--- config.mk ---
export PLATFORM = ihp-sg13g2
export DESIGN_NAME = sbox_arbiter
export DESIGN_NICKNAME = d
export VERILOG_FILES = /design/src/rtl/sbox_arbiter.sv
export SDC_FILE = /design/constraint.sdc
export NUM_CORES = 1
export LEC_CHECK = 0
export BUFFER_PORTS_ARGS = -buffer_cell sg13g2_buf_2
export CAP_MARGIN = 20
export CORE_MARGIN = 20
export CORE_UTILIZATION = 35
export DETAILED_ROUTE_END_ITERATION = 12
export GPL_TIMING_DRIVEN = 0
export PLACE_DENSITY = 0.73
export SKIP_LAST_GASP = 1
export SLEW_MARGIN = 30
export SYNTH_ARGS = -nofsm -noshare
export SYNTH_HDL_FRONTEND = slang
export SYNTH_SLANG_ARGS = --single-unit
--- constraint.sdc ---
create_clock -name clk -period 3.2 [get_ports clk]
set_input_delay 0.96 -clock clk [delete_from_list [all_inputs] [get_ports clk]]
set_output_delay 0.96 -clock clk [all_outputs]
set_load 0.1 [all_outputs]
--- src/rtl/sbox_arbiter.sv ---
// Round-robin arbiter sharing one combinational S-box LUT between the key-expansion
// and sub-bytes requesters, with registered one-cycle-latency responses.
module sbox_arbiter #(
    parameter int WORD_WIDTH = 32,
    parameter int CNT_WIDTH  = 8
) (
    input  logic                  clk,
    input  logic                  reset,
    input  logic                  sbox_available,
    input  logic                  ke_req_vld,
    input  logic [WORD_WIDTH-1:0] ke_req_data,
    output logic                  ke_req_rdy,
    input  logic                  sb_req_vld,
    input  logic [WORD_WIDTH-1:0] sb_req_data,
    output logic                  sb_req_rdy,
    output logic [WORD_WIDTH-1:0] lut_in,
    output logic                  lut_in_vld,
    input  logic [WORD_WIDTH-1:0] lut_out,
    output logic [WORD_WIDTH-1:0] ke_rsp,
    output logic                  ke_rsp_vld,
    output logic [WORD_WIDTH-1:0] sb_rsp,
    output logic                  sb_rsp_vld,
    output logic [CNT_WIDTH-1:0]  contention_cnt
);

    typedef enum logic {
        IDLE,
        RUN
    } state_t;

    localparam logic [CNT_WIDTH-1:0] CNT_MAX = '1;

    state_t state_q, state_d;
    logic   last_grant_ke_q;
    logic   grant_ke, grant_sb, contested;

    always_ff @(posedge clk or negedge reset) begin
        if (!reset) begin
            state_q <= IDLE;
        end else begin
            state_q <= state_d;
        end
    end

    // Contested cycles alternate; the reset value of last_grant_ke_q lets key expansion win first.
    always_comb begin
        state_d   = state_q;
        grant_ke  = 1'b0;
        grant_sb  = 1'b0;
        contested = 1'b0;
        case (state_q)
            IDLE: begin
                if (sbox_available) begin
                    state_d = RUN;
                end
            end
            RUN: begin
                if (!sbox_available) begin
                    state_d = IDLE;
                end
                contested = ke_req_vld && sb_req_vld;
                if (contested) begin
                    grant_ke = !last_grant_ke_q;
                    grant_sb = last_grant_ke_q;
                end else begin
                    grant_ke = ke_req_vld;
                    grant_sb = sb_req_vld;
                end
            end
            default: state_d = IDLE;
        endcase
    end

    assign ke_req_rdy = grant_ke;
    assign sb_req_rdy = grant_sb;
    assign lut_in_vld = grant_ke || grant_sb;
    assign lut_in     = grant_ke ? ke_req_data :
                        grant_sb ? sb_req_data : '0;

    always_ff @(posedge clk or negedge reset) begin
        if (!reset) begin
            ke_rsp          <= '0;
            ke_rsp_vld      <= 1'b0;
            sb_rsp          <= '0;
            sb_rsp_vld      <= 1'b0;
            last_grant_ke_q <= 1'b0;
            contention_cnt  <= '0;
        end else begin
            ke_rsp_vld <= grant_ke;
            sb_rsp_vld <= grant_sb;
            if (grant_ke) begin
                ke_rsp <= lut_out;
            end
            if (grant_sb) begin
                sb_rsp <= lut_out;
            end
            if (contested) begin
                last_grant_ke_q <= grant_ke;
                if (contention_cnt != CNT_MAX) begin
                    contention_cnt <= contention_cnt + 1'b1;
                end
            end
        end
    end

endmodule

==> results of run 1 <==
==> how the worst max path moves through the flow <==
stage	startpoint	cells past startpoint	endpoint
finish	sb_req_vld	10	lut_in[15]
global route	sb_req_vld	10	lut_in[15]
detailed placement	sb_req_vld	9	lut_in[1]
floorplan	sb_req_vld	5	lut_in[10]
global placement	sb_req_vld	7	lut_in[16]
CTS	sb_req_vld	9	lut_in[30]
==> layer usage <==
metal | global-route usage | vias to the layer above
Metal5 | 0 | -
Metal4 | 0.00192 | 2
Metal3 | 0.114 | 68
Metal2 | 0.204 | 1456
Metal1 | - | 1581
==> sequential cells by signal, summed over array words and instances, names as in the netlist <==
signal / flops
ke_rsp: 32
sb_rsp: 32
contention_cnt: 8
ke_rsp_vld: 1
last_grant_ke_q: 1
sb_rsp_vld: 1
state_q: 1
==> repair_timing <==
action,CTS,global route
setup buffers,0,2
pin swaps,0,2
endpoints found under the setup margin,7,27
cloned,0,0
hold buffers,0,0
gates resized for setup,9,3
endpoints found under the hold margin,0,0
==> power breakdown <==
group / internal [W] / switching (W)
clock network: 0.000380 / 0.000250
logic: 0.000423 / 0.00140
registers: 0.00166 / 0.000106
==> layout make-up <==
class / count / area share
flip-flops and latches: 76 / 0.417
repair buffers: 240 / 0.245
multi-input cells: 161 / 0.234
clock buffers: 17 / 0.0439
plain buffers: 19 / 0.0348
inverters: 36 / 0.0220
clock inverters: 4 / 0.00244
==> stage by stage <==
step,TNS [ns],power (W),cells,worst slack (ns),hold WS (ns)
floorplan,0,0.00317,292,0.126,0.268
global placement,0,0.00356,501,0.261,0.282
detailed placement,-0.307,0.00359,530,-0.0786,0.288
CTS,0,0.00425,551,0.00144,0.300
global route,0,0.00435,553,0.0400,0.315
finish,0,0.00421,553,0.154,0.298
==> cells in the mapped netlist <==
cell / n
dfrbpq_1: 76
mux2_1: 69
inv_1: 36
o21ai_1: 35
nand3_1: 34
buf_1: 9
nand2_1: 6
and2_1: 4
buf_16: 3
buf_4: 3
nand2b_1: 3
a21oi_1: 2
buf_2: 2
buf_8: 2
nand4_1: 2
nor3_1: 2
a21o_1: 1
and4_1: 1
nor2_1: 1
xnor2_1: 1
==> cells by family (layout without fill, tap and decap cells) <==
kind of cell | count (synthesis) | after routing | share of synthesized area
XOR/XNOR | 1 | 1 | 0.00230
AO/OA/AOI/OAI | 38 | 38 | 0.0551
flip-flops | 76 | 76 | 0.589
buffers and inverters | 55 | 316 | 0.0801
multiplexers | 69 | 69 | 0.198
AND/OR/NAND/NOR | 53 | 53 | 0.0755
==> impl_metrics.ini, run 1 <==
[worst_setup_path]
regToRegSetupSlack_ns = 1.84
cp_max_fo = 8
cp-start-kind = input port
worst-path-buf-inv = 7
rr_startpoint = last_grant_ke_q
required_ns = 2.24
worstSetupPathType = in -> out
worstPathArrival_ns = 2.09
r2r-end = ke_rsp[2]
crit_path_end_kind = output port
crit_chain = buf_2 -> nand2_1 -> nand3_1 -> buf_4 -> buf_4 -> buf_2 -> buf_1 -> buf_1 -> o21ai_1 -> buf_8
r2r_cells = 8
crit_family = buffers and inverters
slowest_stage = o21ai_1
max_stage_delay_ns = 0.21

[routing]
wl_per_cell_um = 31.7
dr_wl_metal3_um = 7030
drc = 0
wl_metal2_um = 10100
drt-initial-drc-count = 88
drt_first_pass_iters = 4
antenna_left = 0
dr_wl_metal4_um = 447
top_layer_used = Metal5
num_vias = 3107
drt-total-wl_um = 17500
vias_per_cell = 5.62

[placed_design]
dp.final_hpwl_um = 14600
place_congestion = 0.558
port_buffers = 209
post_dp_cell_area_um2 = 8430

[hold_path]
holdPathEnd = last_grant_ke_q
worst_hold_path_type = reg -> reg
holdPathStages = 1
hold_start = last_grant_ke_q

[clocking]
clk_pin_slew_worst_paths_ns = 0.03
cts_tree = done
cts_buffer_depth = 2
cts_num_sinks = 76
cts-root-buf = buf_4
cts.htree.levels = 4
clock_latency_ns = 0.33
cts-buffers-inserted = 17

[logic_synthesis]
syn-num-nets = 393
ys_ff_latch = 76
synth_top_cell_area_share = 0.589
ys_warn_count = 1
synthesis.area_um2 = 6320
synth_area_leaders = dfrbpq_1 (59%), mux2_1 (20%), o21ai_1 (5.0%)
synth_cell_type_count = 20
synth_largest_area_cell = dfrbpq_1
synthCells = 292
syn_avg_cell_area_um2 = 21.6
synth_seq_area_share = 0.589

[grt]
overflow = 0
grt_pass1_vias = 3334
antenna_found_initial = 0
grt.total_usage = 0.0771
grt_pass1_wl_um = 25600
grt_max_degree = 17

[sta]
max_freq_mhz = 328
worst_slew_pin_slew_ns = 0.273
report.final.slew_viol_count = 0
min_period_over_period = 0.952
post-route-min-period_ns = 3.05
drv_fanout = 1
hold_viol = 0
setup_viol = 0
relSlewSlack = 0.891
fin_skew_ns = 0.00508
rsz0062_at_grt = false

[layout]
regArea_um2 = 3720
final_cell_area_um2 = 8930
finalNetCount = 652
fill_cells = 963
layout-drive-gt1-share = 0.432
mostFrequentLayoutCell = buf_2
multi_input_area_um2 = 2090
antenna_cells = 0
final_cell_mix = buf_2 (204), dfrbpq_1 (76), mux2_1 (69), inv_1 (40), buf_1 (37)
syn_to_final_growth_pct = 41.2
fin_util = 0.519

[floorplanning]
design.die.area_um2 = 30400
tap_cells = 0
num_io_pins = 210
initial_core_util = 0.367
die_w_um = 174
die_h_um = 174
rows = 34
core-area_um2 = 17200

[pwr]
leakage_nw = 587
ir_worst_vdd_mv = 4.60
power_density_nw_per_um2 = 472

[job]
drv_cap = 0

[status]
status = complete, but fails checks
violations = max-fanout violations
No activity file was read; power rests on OpenSTA's default activity.
==> inputs of run 2 (changes only) <==
Clock period 3.2 ns to 3.8 ns, I/O delays scaled along.
==> run 2 against run 1 <==
Compared with the run above: via count down 1.1%; sequential share of layout area increased by 0.39 points; sequential cell count stayed put; largest cell class unchanged; the flow still finishes with violations (max-fanout violations); critical path type unchanged.
==> impl_metrics.ini, run 2 (synthesized netlist as in run 1, its figures left out) <==
[status]
status = complete, but fails checks
violations = max-fanout violations

[worst_setup_path]
required_ns = 2.66
worstSetupPathType = in -> out
cp_max_fo = 8
crit_path_end_kind = output port
cp-start-kind = input port
worstPathArrival_ns = 2.46

[floorplanning]
initial_core_util = 0.367
die_h_um = 174
num_io_pins = 210
die_w_um = 174
tap_cells = 0
design.die.area_um2 = 30400
core-area_um2 = 17200
rows = 34

[pwr]
power_density_nw_per_um2 = 400
leakage_nw = 590
ir_worst_vdd_mv = 3.86

[placed_design]
place_congestion = 0.558
post_dp_cell_area_um2 = 8430
port_buffers = 209
dp.final_hpwl_um = 14600

[routing]
wl_per_cell_um = 31.6
vias_per_cell = 5.58
antenna_left = 0
drt_first_pass_iters = 4
num_vias = 3073
drc = 0
drt-total-wl_um = 17400
drt-initial-drc-count = 97

[clocking]
cts_buffer_depth = 2
clk_pin_slew_worst_paths_ns = 0.03
cts_resized = 0
cts_tree = done
cts.htree.levels = 4
cts-buffers-inserted = 17
hold_buffers = 0
cts_num_sinks = 76
cts-root-buf = buf_4
postCtsSetupRepairBufs = 0
clock_latency_ns = 0.33

[sta]
holdWs_ns = 0.297
drv_fanout = 1
tns_ns = 0
setup_viol = 0
min_period_over_period = 0.948
hold_viol = 0
worst_slew_pin_slew_ns = 0.285
max_freq_mhz = 278
rsz0062_at_grt = false
report.final.slew_viol_count = 0
fin_skew_ns = 0.00527
relSlewSlack = 0.886
post-route-min-period_ns = 3.60

[grt]
grt_use_metal3 = 0.114
grt_pass1_vias = 3333
use_metal2 = 0.202
grt_max_degree = 17
use_metal4 = 0.00177
grt.total_usage = 0.0767
busiest_layer = Metal2
grt_pass1_wl_um = 25500
antenna_found_initial = 0
overflow = 0

[layout]
finalNetCount = 650
layout-drive-gt1-share = 0.428
syn_to_final_growth_pct = 39.9
reg_top3 = ke_rsp: 32 flops, sb_rsp: 32 flops, contention_cnt: 8 flops
final_cell_mix = buf_2 (211), dfrbpq_1 (76), mux2_1 (69), inv_1 (40), buf_1 (38)
final_cell_area_um2 = 8840
mostFrequentLayoutCell = buf_2
antenna_cells = 0

[hold_path]
worst_hold_path_type = reg -> reg

[job]
drv_cap = 0
## run 2: worst max-delay path: stages
cell and delay, ns:
buf_2 0.08, nand2_1 0.04, nand3_1 0.17, buf_4 0.14, buf_1 0.17, buf_4 0.13, buf_1 0.21, o21ai_1 0.14
buf_2 0.25
## run 2: worst paths after layout
check	startpoint	slack (ns)	endpoint	cells after the start
setup / recovery	sb_req_vld	0.20	lut_in[0]	9
hold / removal	last_grant_ke_q	0.30	last_grant_ke_q	1
setup reg to reg	last_grant_ke_q	2.35	ke_rsp[8]	7
hold reg to reg	last_grant_ke_q	0.30	last_grant_ke_q	1
max in group asynchronous	reset	1.88	sb_rsp[13]	5
min in group asynchronous	reset	1.32	ke_rsp[12]	3
## run 2: power breakdown
part           internal (W)  total [W]  switching, W
combinational      0.000349    0.00152       0.00118
clock              0.000320   0.000531      0.000210
sequential          0.00139    0.00148     0.0000892
## run 2: area by class of cell
class | count | area (um^2)
timing repair buffer | 238 | 2110
clock buffer | 17 | 392
buffer | 19 | 310
inverter | 36 | 196
fill | 965 | 8370
sequential | 76 | 3720
clock inverter | 4 | 21.8
multi-input combinational | 161 | 2090
## run 2: routing by layer
layer / routed length, um / share of wire
Metal5: 0 / 0
Metal4: 356 / 0.020
Metal3: 6990 / 0.40
Metal2: 10100 / 0.58
## run 2: stage by stage
stage | total power [W] | util | setup slack (ns) | std cells
finish | 0.00354 | 0.514 | 0.198 | 551
global route | 0.00365 | 0.514 | 0.0550 | 551
CTS | 0.00357 | 0.514 | 0.151 | 551
detailed placement | 0.00303 | 0.490 | 0.161 | 530
global placement | 0.00300 | 0.477 | 0.501 | 501
floorplan | 0.00267 | - | 0.366 | 292
==> inputs of run 3 (changes only) <==
Settings changed: CELL_PAD_IN_SITES_DETAIL_PLACEMENT set to 1, CELL_PAD_IN_SITES_GLOBAL_PLACEMENT set to 1, PLACE_DENSITY 0.73 to 0.89, SLEW_MARGIN 30 to unset.
Clock period 3.8 ns to 3.6 ns, I/O delays scaled along.
==> run 3 against run 2 <==
Compared with the run above: sequential share of layout area down 0.086 points; design area grew 0.21%; global-route usage grew 0.84 points; largest power group unchanged; setup slack better by 0.017 ns; power up 6.3%; the flow still finishes with violations (max-fanout violations); die area unchanged.
==> impl_metrics.ini, run 3 (synthesized netlist as in run 1, its figures left out) <==
[placed_design]
place_congestion = 0.572
port_buffers = 209
dp.final_hpwl_um = 16100

[sta]
rsz0062_at_grt = false
drv_fanout = 1
worst_slew_pin_slew_ns = 0.285
report.final.slew_viol_count = 0
min_period_over_period = 0.940
setup_viol = 0
max_freq_mhz = 295
tns_ns = 0
relSlewSlack = 0.886
holdWs_ns = 0.317
hold_viol = 0
post-route-min-period_ns = 3.38
fin_skew_ns = 0.00810

[clocking]
cts_num_sinks = 76
cts.htree.levels = 4
clock_latency_ns = 0.34
cts_tree = done
cts-buffers-inserted = 17
hold_buffers = 0
cts-root-buf = buf_4
cts_buffer_depth = 2
cts_resized = 0
clk_pin_slew_worst_paths_ns = 0.03
postCtsSetupRepairBufs = 0

[worst_setup_path]
crit_chain = buf_2 -> nand2_1 -> nand3_1 -> buf_4 -> buf_2 -> buf_4 -> buf_1 -> o21ai_1 -> buf_4
worstSetupPathType = in -> out
slowest_stage = buf_1
regToRegSetupSlack_ns = 2.23
worstPathArrival_ns = 2.30
r2r-end = ke_rsp[9]
cp-start-kind = input port
max_stage_delay_ns = 0.21
rr_startpoint = last_grant_ke_q
worst-path-buf-inv = 6
crit_path_end_kind = output port
crit_family = buffers and inverters
r2r_cells = 7
crit_top_cell = buf_4
required_ns = 2.52
cp_max_fo = 8

[grt]
grt_pass1_vias = 3382
grt.total_usage = 0.0851
grt_max_degree = 17
overflow = 0
antenna_found_initial = 0
grt_pass1_wl_um = 28100

[hold_path]
hold_start = sb_rsp[6]
holdPathStages = 1
worst_hold_path_type = reg -> reg
holdPathEnd = sb_rsp[6]

[floorplanning]
die_h_um = 174
design.die.area_um2 = 30400
tap_cells = 0
die_w_um = 174
initial_core_util = 0.367
core-area_um2 = 17200
rows = 34
num_io_pins = 210

[pwr]
leakage_nw = 536
ir_worst_vdd_mv = 3.68
power_density_nw_per_um2 = 425

[routing]
drt-initial-drc-count = 126
drc = 0
vias_per_cell = 5.64
wl_per_cell_um = 34.8
antenna_left = 0
drt-total-wl_um = 19200
drt_first_pass_iters = 4
num_vias = 3107

[layout]
syn_to_final_growth_pct = 40.2
finalNetCount = 650
mostFrequentLayoutCell = buf_2
layout-drive-gt1-share = 0.430
fin_util = 0.515
antenna_cells = 0
final_cell_mix = buf_2 (209), dfrbpq_1 (76), mux2_1 (69), inv_1 (40), buf_1 (37)
reg_top3 = ke_rsp: 32 flops, sb_rsp: 32 flops, contention_cnt: 8 flops

[status]
status = complete, but fails checks
violations = max-fanout violations

[job]
drv_cap = 0
==> run 3: cell type report <==
type,instances,area [um^2]
Sequential cell,76,3720
Fill cell,1149,8350
Multi-Input combinational cell,161,2090
Buffer,19,310
Clock buffer,17,392
Clock inverter,4,21.8
Timing Repair Buffer,238,2120
Inverter,36,196
==> run 3: worst reg2reg max path: stages, from the launching register on <==
cell and delay (ns):
dfrbpq_1 0.21, nand2_1 0.08, nand3_1 0.08, buf_4 0.12
buf_2 0.16, buf_4 0.15, buf_1 0.24, mux2_1 0.22
==> run 3: how the worst max path moves through the flow <==
stage,start,end,slack [ns],depth (start not counted)
final,sb_req_vld,lut_in[0],0.22,9
after global routing,sb_req_vld,lut_in[1],0.07,9
after CTS,sb_req_vld,lut_in[0],0.05,9
after detailed placement,sb_req_vld,lut_in[0],0.06,9
after global placement,sb_req_vld,lut_in[26],0.42,7
after floorplan,sb_req_vld,lut_in[10],0.29,5
==> run 3: power breakdown <==
part	switching, W	total [W]	internal, W
clock	0.000229	0.000567	0.000338
combinational	0.00126	0.00163	0.000370
sequential	0.0000970	0.00157	0.00147
total	0.00158	0.00376	0.00218
==> run 3: per-layer routing <==
layer	wire length (um)	global-route usage
Metal5	0	0
Metal4	212	0
Metal3	7090	0.114
Metal2	11900	0.242
==> run 3: metrics by stage <==
step	instance area [um^2]	total power [W]	instances	worst slack (ns)
final	8860	0.00376	551	0.215
after detailed placement	8430	0.00321	530	0.0566
after CTS	8840	0.00378	551	0.0496
after floorplan	6320	0.00282	292	0.286
after global routing	8860	0.00388	551	0.0729
after global placement	8220	0.00316	501	0.425
